[config.mk]
export PLATFORM = ihp-sg13g2
export DESIGN_NAME = mac_accumulator
export DESIGN_NICKNAME = d
export VERILOG_FILES = /design/src/rtl/mac_accumulator.sv
export SDC_FILE = /design/constraint.sdc
export NUM_CORES = 1
export LEC_CHECK = 0
export BUFFER_PORTS_ARGS = -buffer_cell sg13g2_buf_2
export CAP_MARGIN = 10
export CELL_PAD_IN_SITES_DETAIL_PLACEMENT = 0
export CELL_PAD_IN_SITES_GLOBAL_PLACEMENT = 1
export CORE_MARGIN = 35
export CORE_UTILIZATION = 46
export DETAILED_ROUTE_END_ITERATION = 10
export HOLD_SLACK_MARGIN = 0.06
export PLACE_DENSITY_LB_ADDON = 0.1
export SLEW_MARGIN = 20
export SYNTH_ARGS = -nofsm -noshare
export SYNTH_HDL_FRONTEND = slang
export SYNTH_SLANG_ARGS = --single-unit
[constraint.sdc]
create_clock -name clk -period 2.5 [get_ports clk]
set_input_delay 0.375 -clock clk [delete_from_list [all_inputs] [get_ports clk]]
set_output_delay 0.375 -clock clk [all_outputs]
set_load 0.01 [all_outputs]
[src/rtl/mac_accumulator.sv]
// Sums K multiplier products per frame; frame sum registered 1 clock after the K-th product strobe.
// One-entry valid/ready output; accumulation never stalls, unaccepted sums are overwritten (overrun).
module mac_accumulator #(
  parameter  int unsigned N  = 16,
  parameter  int unsigned G  = 4,
  parameter  int unsigned K  = 8,
  localparam int unsigned AW = 2*N + G,
  localparam int unsigned CW = $clog2(K+1)
) (
  input  logic          clk,
  input  logic          rst,
  input  logic [2*N-1:0] prod,
  input  logic          finished,
  input  logic          clr,
  output logic [AW-1:0] sum_out,
  output logic          sum_valid,
  input  logic          sum_ready,
  output logic [CW-1:0] count,
  output logic          ovf,
  output logic          overrun
);

  typedef enum logic {EMPTY, FULL} state_t;

  localparam logic [CW-1:0] LAST = CW'(K-1);

  state_t        state_q, state_d;
  logic          fin_q;
  logic [AW-1:0] acc_q, acc_d;
  logic [AW-1:0] sum_q, sum_d;
  logic [CW-1:0] count_q, count_d;
  logic          ovf_q, ovf_d;
  logic          ovr_q, ovr_d;
  logic          pstb;
  logic          frame_done;
  logic [AW:0]   add;

  always_comb begin
    pstb       = finished & ~fin_q;
    add        = {1'b0, acc_q} + (AW+1)'(prod);
    acc_d      = acc_q;
    count_d    = count_q;
    sum_d      = sum_q;
    ovf_d      = ovf_q;
    ovr_d      = ovr_q;
    state_d    = state_q;
    frame_done = 1'b0;

    // clr wins over a coincident strobe: that product is dropped
    if (clr) begin
      acc_d   = '0;
      count_d = '0;
    end else if (pstb) begin
      ovf_d = ovf_q | add[AW];
      if (count_q == LAST) begin
        frame_done = 1'b1;
        sum_d      = add[AW-1:0];
        acc_d      = '0;
        count_d    = '0;
      end else begin
        acc_d   = add[AW-1:0];
        count_d = count_q + CW'(1);
      end
    end

    case (state_q)
      EMPTY: if (frame_done) state_d = FULL;
      FULL: begin
        // completing with ready is accept-plus-reload, not an overrun
        if (frame_done) begin
          if (!sum_ready) ovr_d = 1'b1;
        end else if (sum_ready) begin
          state_d = EMPTY;
        end
      end
      default: state_d = EMPTY;
    endcase
  end

  always_ff @(posedge clk) begin
    if (rst) begin
      state_q <= EMPTY;
      fin_q   <= 1'b1;
      acc_q   <= '0;
      sum_q   <= '0;
      count_q <= '0;
      ovf_q   <= 1'b0;
      ovr_q   <= 1'b0;
    end else begin
      state_q <= state_d;
      fin_q   <= finished;
      acc_q   <= acc_d;
      sum_q   <= sum_d;
      count_q <= count_d;
      ovf_q   <= ovf_d;
      ovr_q   <= ovr_d;
    end
  end

  assign sum_out   = sum_q;
  assign sum_valid = (state_q == FULL);
  assign count     = count_q;
  assign ovf       = ovf_q;
  assign overrun   = ovr_q;

endmodule

# ---- Word-level counts from Yosys, hierarchy flattened
# Index checks and enable logic that the tools add are counted.
dict set report totals {
  regBits 80
  input_bits 37
  out_inout_bits 43
  wordCells 29
}
dict set report op_classes {
  n_addsub 2
  n_eq_ne 1
  n_mux 9
  bitwise 6
  n_reduce_logical 4
}
# operator n
set op_table {}
lappend op_table {{$add 36x32->37} 1}
lappend op_table {{$mux 36} 1}
lappend op_table {{$mux 1} 6}
lappend op_table {{$reduce_and 3->1} 2}
lappend op_table {{$add 4x1->4 const B} 1}
lappend op_table {{$eq 4x3->1 const B} 1}
lappend op_table {{$mux 4} 1}
lappend op_table {{$not 1->1} 4}
lappend op_table {{$pmux 1 s2} 1}
lappend op_table {{$reduce_and 2->1} 1}
lappend op_table {{$reduce_or 2->1} 1}
lappend op_table {{$and 1x1->1} 1}
lappend op_table {{$or 1x1->1} 1}

# ---- Depth between registers and ports, before layout
# Gate-level depths: netlist of the first run.
dict set report logic_depth {
  depth_word 6
  depth_mapped 13
}

# ---- Worst setup path after synthesis of the first run
# OpenSTA, ideal clock, no wires.
dict set report synth_timing {
  path_kind {input to register}
  startpoint {in prod[4]}
  endpoint {reg sum_q[28] (netlist: sum_out[28])}
  arrival_ps 1927
  required_time_ps 2377
  setup_slack_ps 449
  path_stages 12
  n_path_buf 1
  path_cell_list {buf_8 a22oi_1 nor4_1 nor4_2 o21ai_1 a221oi_1 nor3_2 a221oi_1 a21oi_2 o21ai_1 xnor2_1 o21ai_1}
}
dict set report synth_via {
  elab_chain_len 1
}
# element line
set synth_rtl {}
lappend synth_rtl {{start, declared} 12} ;# input logic [2*N-1:0] prod,
lappend synth_rtl {{$add 36x32->37} 40} ;# add = {1'b0, acc_q} + (AW+1)'(prod);
lappend synth_rtl {{end signal, assigned} 93} ;# sum_q <= sum_d;
lappend synth_rtl {{end, declared} 30} ;# logic [AW-1:0] sum_q, sum_d;
# Every way passes these cells.
# A chain may end at the register's enable or synchronous reset.

# ---- Final worst setup path of the first run
dict set report layout_timing {
  startpoint {reg acc_q[12]}
  endpoint {reg acc_q[32]}
}
dict set report layout_via {
  elab_chain_len 2
}
# element line
set layout_rtl {}
lappend layout_rtl {{start, declared} 29} ;# logic [AW-1:0] acc_q, acc_d;
lappend layout_rtl {{start signal, assigned} 84} ;# acc_q <= '0;
lappend layout_rtl {{start signal, assigned} 92} ;# acc_q <= acc_d;
lappend layout_rtl {{$add 36x32->37} 40}
lappend layout_rtl {{$mux 36} 55} ;# if (count_q == LAST) begin
# Every way passes these cells.

==> results of run 1 <==
==> cell families (layout without fill, tap and decap cells) <==
| group | Yosys count | count (layout) | synth area share, % |
|---|---|---|---|
| AOI/OAI and AO/OA | 179 | 179 | 17.4 |
| other | 1 | 80 | 0.0691 |
| DFF | 80 | 80 | 37.3 |
| muxes | 2 | 2 | 0.346 |
| buffers and inverters | 86 | 166 | 7.34 |
| xor gates and xnor gates | 79 | 79 | 10.9 |
| and+or+nand+nor | 324 | 324 | 26.6 |
==> cell usage after synthesis (14+ instances only) <==
master	count	area, µm²
and2_1	15	136
a22oi_1	27	293
buf_1	38	276
inv_1	25	136
dfrbpq_1	80	3920
a21o_1	18	229
a21oi_1	68	617
o21ai_1	50	454
xor2_1	26	377
xnor2_1	53	769
or2_1	15	136
nand2_1	74	537
a221oi_1	14	203
nand3_1	18	163
nor2_1	100	726
nor3_1	35	318
==> flip-flops by register name, summed over array words and instances, names as in the netlist <==
signal / flops
sum_valid: 1
overrun: 1
count: 4
fin_q: 1
acc_q: 36
ovf: 1
sum_out: 36
==> layer usage <==
metal / GRT usage, % / vias to the layer above / routed length (µm)
Metal3: 9.98 / 121 / 10300
Metal1: - / 2862 / -
Metal2: 16.5 / 2459 / 13000
Metal5: 0 / - / 27
Metal4: 0 / 5 / 551
==> final cells by class <==
type	count	area, µm²
fillers	1300	9990
clock buffers	17	749
multi-input cells	584	5800
inverters	25	136
tie cells	80	581
flip-flops and latches	80	3920
repair buffers	124	1040
==> per-stage QoR <==
stage               instance area [µm²]  util (%)
floorplan                         11100         -
global placement                  11500      51.7
detailed placement                11500      51.7
CTS                               12200      55.0
global route                      12200      55.0
finish                            12200      55.0
==> where the power goes <==
group / internal, mW / switching [mW] / total, mW
Sequential: 1.74 / 0.00774 / 1.75
Combinational: 0.0763 / 0.139 / 0.215
Clock: 0.957 / 0.421 / 1.38
Total: 2.78 / 0.568 / 3.34
==> final timing paths <==
kind / startpoint / endpoint / depth (start not counted)
worst max-delay path: acc_q[12]$_SDFFE_PP0P_ / acc_q[32]$_SDFFE_PP0P_ / 11
worst max register to register: acc_q[12]$_SDFFE_PP0P_ / acc_q[32]$_SDFFE_PP0P_ / 11
worst min register to register: sum_out[1]$_SDFFE_PP0P_ / sum_out[1]$_SDFFE_PP0P_ / 2
worst min-delay path: finished / fin_q$_SDFF_PP1_ / 2
==> worst max-delay path: stages, from the launching register on <==
cell and delay, ns:
dfrbpq_1 0.25, xnor2_1 0.19, nor3_1 0.09, a221oi_1 0.21, nor2_1 0.11, a21o_1 0.16, a21oi_1 0.17, nand3_1 0.18
a221oi_1 0.34, or2_1 0.19, nand2_1 0.07, a221oi_1 0.14
==> results.txt, run 1 <==
total power -> 3.34 mW
Synth Flop Type -> dfrbpq_1
max-fanout violation count -> 1
Starting Density -> 47.3%
Rel. slew slack -> 83.6%
number of max-cap violations -> 0
Pins Over Slew Limit -> 0
Synth Area per Inst -> 14.0 µm²
Syn. warnings -> 1
first-pass GRT wire length -> 36.1 mm
count of cell types in the netlist -> 38
RSZ-0062 raised after global routing -> false
final wirelength -> 23.8 mm
vias per cell -> 5.99
dpl cells -> 893
Syn Inst Count -> 751
drt pass-1 iters -> 5
antenna fix cells -> 0
CP arrival -> 2.40 ns
commonest non-fill, non-tap cell in the layout -> nor2_1
Root Driver -> buf_8
failing checks -> max-fanout violations
# hold bufs at CTS -> 0
min-delay worst type -> in2reg
DIE HEIGHT -> 221 µm
Required @ worst endpoint -> 2.65 ns
Yosys reg bits -> 80
Fin Setup TNS -> 0 ns
reg2reg setup slack -> 0.25 ns
maximum vdd drop -> 4.64 mV
Fin. Hold Viols -> 0
Tcrit/Tclk final -> 89.8%
Critical Path Sink Type -> flop
drt drc -> 0
CTS Sinks -> 80
n_taps -> 0
IO Pins -> 80
power per cell area -> 273 nW/µm²
Hold WS -> 0.261 ns
share of layout cells above drive strength 1 -> 11.9%
CTS clk-pin slew, worst paths -> 0.03 ns
Non-Filler Instances -> 910
largest net degree at the start of global routing -> 17
post-synth design cell area -> 10500 µm²
actual slew at the worst max-slew pin -> 0.411 ns
die width -> 221 µm
post-CTS sizing -> 0
GRT Total Usage -> 6.46%
Layout Area Growth over Synthesis -> 16.5%
H-tree lvl count -> 4
routed via count -> 5447
FP Rows -> 39
Die Area -> 48900 µm²
HPWL after DPL -> 19.2 mm
wire per inst -> 26.2 µm
leak pwr -> 675 nW
CTS buffer count -> 17
fmax -> 0.445 GHz
sequential cell area fraction in the yosys report -> 37.3%
Clock Tree Buf Depth -> 2
I/O Buffers -> 79
Nets -> 949
initial antenna violation count -> 0
status -> finished, violations left
Final ANT Viol Nets -> 0
Final setup viols -> 0
vias in the first global route -> 5384
most frequent cells in the layout -> 100 x nor2_1, 80 x dfrbpq_1, 80 x tiehi
worst skew pair latency -> 0.31 ns
number of post-CTS setup repair buffers -> 0
CP max FO -> 6
post-route clock skew -> 0.0131 ns
RePlAce Congestion -> 0.514
CORE AREA -> 22200 µm²
Initial DRC Count -> 348
pre-CTS WS -> 0.116 ns
clock period minus worst slack -> 2.25 ns
total gr overflow -> 0
crit path launch type -> flop
CTS tree -> built
PnR worst setup slack -> 0.255 ns
CP Class -> reg2reg
Note: power is estimated with default switching activity, not from simulation.
==> run 2: changes to the inputs <==
==> constraint.sdc (replaced) <==
create_clock -name clk -period 2.5 [get_ports clk]
set_input_delay 0.5 -clock clk [delete_from_list [all_inputs] [get_ports clk]]
set_output_delay 0.5 -clock clk [all_outputs]
set_load 0.01 [all_outputs]
==> results.txt, run 2 (synthesis gave the netlist of run 1 again) <==
status -> finished, violations left (unchanged)
failing checks -> max-fanout violations (unchanged)
CTS clk-pin slew, worst paths -> 0.03 ns (about the same)
min-delay worst type -> reg2reg (was in2reg)
post-CTS sizing -> 0 (unchanged)
reg2reg setup slack -> 0.25 ns (about the same)
crit path from -> prod[5] (was acc_q[12]$_SDFFE_PP0P_)
Nets -> 954 (was 949)
commonest non-fill, non-tap cell in the layout -> nor2_1 (unchanged)
Rel. slew slack -> 81.0% (was 83.6%)
RSZ-0062 raised after global routing -> false (unchanged)
total power -> 3.34 mW (about the same)
max-fanout violation count -> 1 (unchanged)
# hold bufs at CTS -> 0 (unchanged)
PnR worst setup slack -> 0.225 ns (was 0.255 ns)
CORE AREA -> 22200 µm² (unchanged)
Fin. Hold Viols -> 0 (unchanged)
n_taps -> 0 (unchanged)
antenna fix cells -> 0 (unchanged)
CP Class -> in2reg (was reg2reg)
crit path launch type -> input pin (was flop)
Final setup viols -> 0 (unchanged)
Critical Path Sink Type -> flop (unchanged)
area post-placement -> 11500 µm² (about the same)
CTS buffer count -> 17 (unchanged)
Starting Density -> 47.3% (unchanged)
drt pass-1 iters -> 4 (was 5)
FP Rows -> 39 (unchanged)
total gr overflow -> 0 (unchanged)
worst skew pair latency -> 0.31 ns (about the same)
dpl cells -> 898 (was 893)
Root Driver -> buf_8 (unchanged)
DIE HEIGHT -> 221 µm (unchanged)
RePlAce Congestion -> 0.514 (about the same)
CP dominant cell by count -> a221oi_1 (unchanged)
actual slew at the worst max-slew pin -> 0.476 ns (was 0.411 ns)
number of post-CTS setup repair buffers -> 0 (unchanged)
IO Pins -> 80 (unchanged)
leak pwr -> 674 nW (was 675 nW)
Initial DRC Count -> 274 (was 348)
routed via count -> 5424 (was 5447)
number of max-cap violations -> 0 (unchanged)
final non-filler cell area -> 12300 µm² (was 12200 µm²)
vias per cell -> 5.93 (was 5.99)
power per cell area -> 272 nW/µm² (was 273 nW/µm²)
Final ANT Viol Nets -> 0 (unchanged)
CP max FO -> 5 (was 6)
critical-path cell list -> buf_2, a22oi_1, nor4_1, nor4_2, o21ai_1, a21o_1, a21oi_1, nand3_1, a221oi_1, or2_1, nand2_1, a221oi_1 (was xnor2_1, nor3_1, a221oi_1, nor2_1, a21o_1, a21oi_1, nand3_1, a221oi_1, or2_1, nand2_1, a221oi_1)
Tcrit/Tclk final -> 91.0% (was 89.8%)
CTS tree -> built (unchanged)
CP arrival -> 2.43 ns (was 2.40 ns)
vias in the first global route -> 5465 (was 5384)
most frequent cells in the layout -> 100 x nor2_1, 80 x dfrbpq_1, 80 x tiehi, 80 x buf_2, 74 x nand2_1 (was 100 x nor2_1, 80 x dfrbpq_1, 80 x tiehi)
I/O Buffers -> 79 (unchanged)
die width -> 221 µm (unchanged)
post-route clock skew -> 0.0168 ns (was 0.0131 ns)
Clock Tree Buf Depth -> 2 (unchanged)
Reg-to-Reg Start -> acc_q[5]$_SDFFE_PP0P_ (was acc_q[12]$_SDFFE_PP0P_)
Non-Filler Instances -> 915 (was 910)
GRT Total Usage -> 6.52% (was 6.46%)
fmax -> 0.440 GHz (was 0.445 GHz)
share of layout cells above drive strength 1 -> 11.9% (about the same)
final wirelength -> 24.1 mm (was 23.8 mm)
H-tree lvl count -> 4 (unchanged)
Hold WS -> 0.291 ns (was 0.261 ns)
Crit-path slowest cell -> a221oi_1 (unchanged)
maximum vdd drop -> 3.41 mV (was 4.64 mV)
HPWL after DPL -> 19.4 mm (was 19.2 mm)
CTS Sinks -> 80 (unchanged)
Required @ worst endpoint -> 2.66 ns (was 2.65 ns)
pre-CTS WS -> -0.0836 ns (was 0.116 ns)
drt drc -> 0 (unchanged)
Final Util -> 55.2% (was 55.0%)
first-pass GRT wire length -> 36.5 mm (was 36.1 mm)
clock period minus worst slack -> 2.28 ns (was 2.25 ns)
Layout Area Growth over Synthesis -> 16.8% (was 16.5%)
Pins Over Slew Limit -> 0 (unchanged)
largest net degree at the start of global routing -> 17 (unchanged)
hold path start -> sum_out[5]$_SDFFE_PP0P_ (was finished)
Fin Setup TNS -> 0 ns (unchanged)
initial antenna violation count -> 0 (unchanged)
Largest stage delay, worst path -> 0.35 ns (was 0.34 ns)
Die Area -> 48900 µm² (unchanged)
wire per inst -> 26.3 µm (was 26.2 µm)
run 2: layer usage:
metal | routed length (µm) | track usage [%] | up-vias
Metal5 | 0 | 0 | -
Metal1 | - | - | 2875
Metal3 | 10400 | 10.4 | 103
Metal4 | 505 | 0 | 0
Metal2 | 13200 | 16.3 | 2446
run 2: area by class of cell:
cell class              count  area (µm²)
fillers                  1307        9950
multi-input cells         584        5800
flip-flops and latches     80        3920
repair buffers            129        1080
clock buffers              17         749
tie cells                  80         581
inverters                  25         136
run 2: final timing paths:
check / to / cells past startpoint
max: acc_q[32]$_SDFFE_PP0P_ / 12
min: sum_out[5]$_SDFFE_PP0P_ / 2
max reg2reg: acc_q[32]$_SDFFE_PP0P_ / 11
min reg2reg: sum_out[5]$_SDFFE_PP0P_ / 2
run 2: report_power, final:
| group | internal (mW) | switching (mW) |
|---|---|---|
| Combinational | 0.0771 | 0.139 |
| Sequential | 1.74 | 0.00765 |
| Clock | 0.957 | 0.416 |
| Total | 2.78 | 0.563 |
run 2: critical path: cells and delay by family:
family          cells  cell delay, ns
buf+inv             1            0.09
simple gates        5            0.68
compound gates      6            1.18
==> run 3: changes to the inputs <==
--- a/config.mk
+++ b/config.mk
@@ -9,10 +9,10 @@
 export CAP_MARGIN = 10
 export CELL_PAD_IN_SITES_DETAIL_PLACEMENT = 0
 export CELL_PAD_IN_SITES_GLOBAL_PLACEMENT = 1
-export CORE_MARGIN = 35
 export CORE_UTILIZATION = 46
 export DETAILED_ROUTE_END_ITERATION = 10
 export HOLD_SLACK_MARGIN = 0.06
+export MAX_ROUTING_LAYER = Metal4
 export PLACE_DENSITY_LB_ADDON = 0.1
 export SLEW_MARGIN = 20
 export SYNTH_ARGS = -nofsm -noshare
==> results.txt, run 3 (synthesis gave the netlist of run 1 again) <==
status -> finished, violations left (unchanged)
failing checks -> max-fanout violations (unchanged)
max-fanout violation count -> 1 (unchanged)
actual slew at the worst max-slew pin -> 0.547 ns (was 0.476 ns)
GRT Total Usage -> 12.3% (was 6.52%)
RR Endpoint -> acc_q[33]$_SDFFE_PP0P_ (was acc_q[32]$_SDFFE_PP0P_)
H-tree lvl count -> 4 (unchanged)
post-route clock skew -> 0.00565 ns (was 0.0168 ns)
Fillers -> 1317 (was 1307)
fmax -> 0.443 GHz (was 0.440 GHz)
post-CTS sizing -> 0 (unchanged)
clock period minus worst slack -> 2.26 ns (was 2.28 ns)
total gr overflow -> 0 (unchanged)
DIE HEIGHT -> 186 µm (was 221 µm)
routed via count -> 5462 (was 5424)
worst skew pair latency -> 0.30 ns (was 0.31 ns)
leak pwr -> 669 nW (was 674 nW)
worst r2r path cells -> 12 (was 11)
Hold WS -> 0.292 ns (was 0.291 ns)
Layout Area Growth over Synthesis -> 16.9% (was 16.8%)
drt pass-1 iters -> 4 (unchanged)
Die Area -> 34600 µm² (was 48900 µm²)
initial antenna violation count -> 0 (unchanged)
area taken by multi-input logic gates -> 5800 µm² (unchanged)
CTS buffer count -> 17 (unchanged)
IO Pins -> 80 (unchanged)
Final Util -> 55.3% (was 55.2%)
Fin. Hold Viols -> 0 (unchanged)
Pins Over Slew Limit -> 0 (unchanged)
HPWL after DPL -> 17.8 mm (was 19.4 mm)
n_taps -> 0 (unchanged)
first-pass GRT wire length -> 35.7 mm (was 36.5 mm)
crit path launch type -> input pin (unchanged)
Nets -> 955 (was 954)
Fin Setup TNS -> 0 ns (unchanged)
Critical Path Sink Type -> flop (unchanged)
final non-filler cell area -> 12300 µm² (about the same)
vias in the first global route -> 5631 (was 5465)
final wirelength -> 22.1 mm (was 24.1 mm)
Clock Tree Buf Depth -> 2 (unchanged)
CTS Sinks -> 80 (unchanged)
RePlAce Congestion -> 0.577 (was 0.514)
Final ANT Viol Nets -> 0 (unchanged)
maximum vdd drop -> 6.18 mV (was 3.41 mV)
Starting Density -> 47.3% (unchanged)
Reg-to-Reg Start -> acc_q[5]$_SDFFE_PP0P_ (unchanged)
CP arrival -> 2.43 ns (about the same)
CP max FO -> 6 (was 5)
antenna fix cells -> 0 (unchanged)
Tcrit/Tclk final -> 90.2% (was 91.0%)
CTS clk-pin slew, worst paths -> 0.03 ns (about the same)
share of layout cells above drive strength 1 -> 11.9% (about the same)
vias per cell -> 5.96 (was 5.93)
reg2reg setup slack -> 0.27 ns (was 0.25 ns)
number of post-CTS setup repair buffers -> 0 (unchanged)
wire per inst -> 24.2 µm (was 26.3 µm)
I/O Buffers -> 79 (unchanged)
drt drc -> 0 (unchanged)
most frequent cells in the layout -> 100 x nor2_1, 80 x dfrbpq_1, 80 x tiehi, 80 x buf_2, 74 x nand2_1 (unchanged)
FP Rows -> 39 (unchanged)
commonest non-fill, non-tap cell in the layout -> nor2_1 (unchanged)
area post-placement -> 11500 µm² (about the same)
hold path start -> sum_out[1]$_SDFFE_PP0P_ (was sum_out[5]$_SDFFE_PP0P_)
largest net degree at the start of global routing -> 17 (unchanged)
die width -> 186 µm (was 221 µm)
power per cell area -> 272 nW/µm² (about the same)
Required @ worst endpoint -> 2.68 ns (was 2.66 ns)
register area -> 3920 µm² (unchanged)
CP Class -> in2reg (unchanged)
Root Driver -> buf_8 (unchanged)
WHS Path Cells -> 2 (unchanged)
number of max-cap violations -> 0 (unchanged)
CORE AREA -> 22200 µm² (unchanged)
Worst Hold End -> sum_out[1]$_SDFFE_PP0P_ (was sum_out[5]$_SDFFE_PP0P_)
RSZ-0062 raised after global routing -> false (unchanged)
CTS tree -> built (unchanged)
# hold bufs at CTS -> 0 (unchanged)
min-delay worst type -> reg2reg (unchanged)
Rel. slew slack -> 78.2% (was 81.0%)
total power -> 3.34 mW (about the same)
Initial DRC Count -> 264 (was 274)
Final setup viols -> 0 (unchanged)
[run 3: how the worst max path moves through the flow]
stage | start | to | slack [ns] | cells after the start
2_1_floorplan | prod[4] | sum_out[28]$_SDFFE_PP0P_ | 0.32 | 12
3_3_place_gp | prod[0] | acc_q[33]$_SDFFE_PP0P_ | 0.08 | 13
3_5_place_dp | prod[5] | acc_q[33]$_SDFFE_PP0P_ | -0.02 | 13
4_1_cts | acc_q[5]$_SDFFE_PP0P_ | acc_q[33]$_SDFFE_PP0P_ | 0.32 | 12
5_1_grt | acc_q[5]$_SDFFE_PP0P_ | acc_q[12]$_SDFFE_PP0P_ | 0.08 | 12
6_report | prod[4] | acc_q[33]$_SDFFE_PP0P_ | 0.24 | 13
[run 3: worst max-delay path, cell delays in order]
cell and delay, ns:
buf_2 0.09, a22oi_1 0.15, nor4_1 0.09, nor4_2 0.15, o21ai_1 0.08, buf_1 0.13, a21o_1 0.17, a21oi_1 0.14
nand3_1 0.16, a221oi_1 0.35, or2_1 0.19, mux2_1 0.18, nand3_1 0.05
[run 3: cell type report]
cell class,count,share of cell area (%)
multi-input combinational,584,47.3
sequential,80,31.9
timing repair buffer,130,8.87
clock buffer,17,6.10
tie,80,4.73
inverter,25,1.11
[run 3: layer usage]
layer / vias up / global-route usage [%] / wire length (µm)
Metal5: - / - / 0
Metal4: 0 / 0.0387 / 472
Metal3: 89 / 13.9 / 9750
Metal2: 2502 / 22.5 / 11900
Metal1: 2871 / - / -
[run 3: where the power goes]
| part | internal [mW] | switching, mW |
|---|---|---|
| combinational | 0.0772 | 0.139 |
| sequential | 1.74 | 0.00780 |
| clock | 0.957 | 0.415 |
[run 3: through the flow]
| stage | setup WS [ns] | std cells |
|---|---|---|
| 6_report | 0.244 | 916 |
| 5_1_grt | 0.0754 | 916 |
| 4_1_cts | 0.317 | 916 |
| 3_5_place_dp | -0.0154 | 899 |
| 3_3_place_gp | 0.0775 | 899 |
| 2_1_floorplan | 0.324 | 830 |
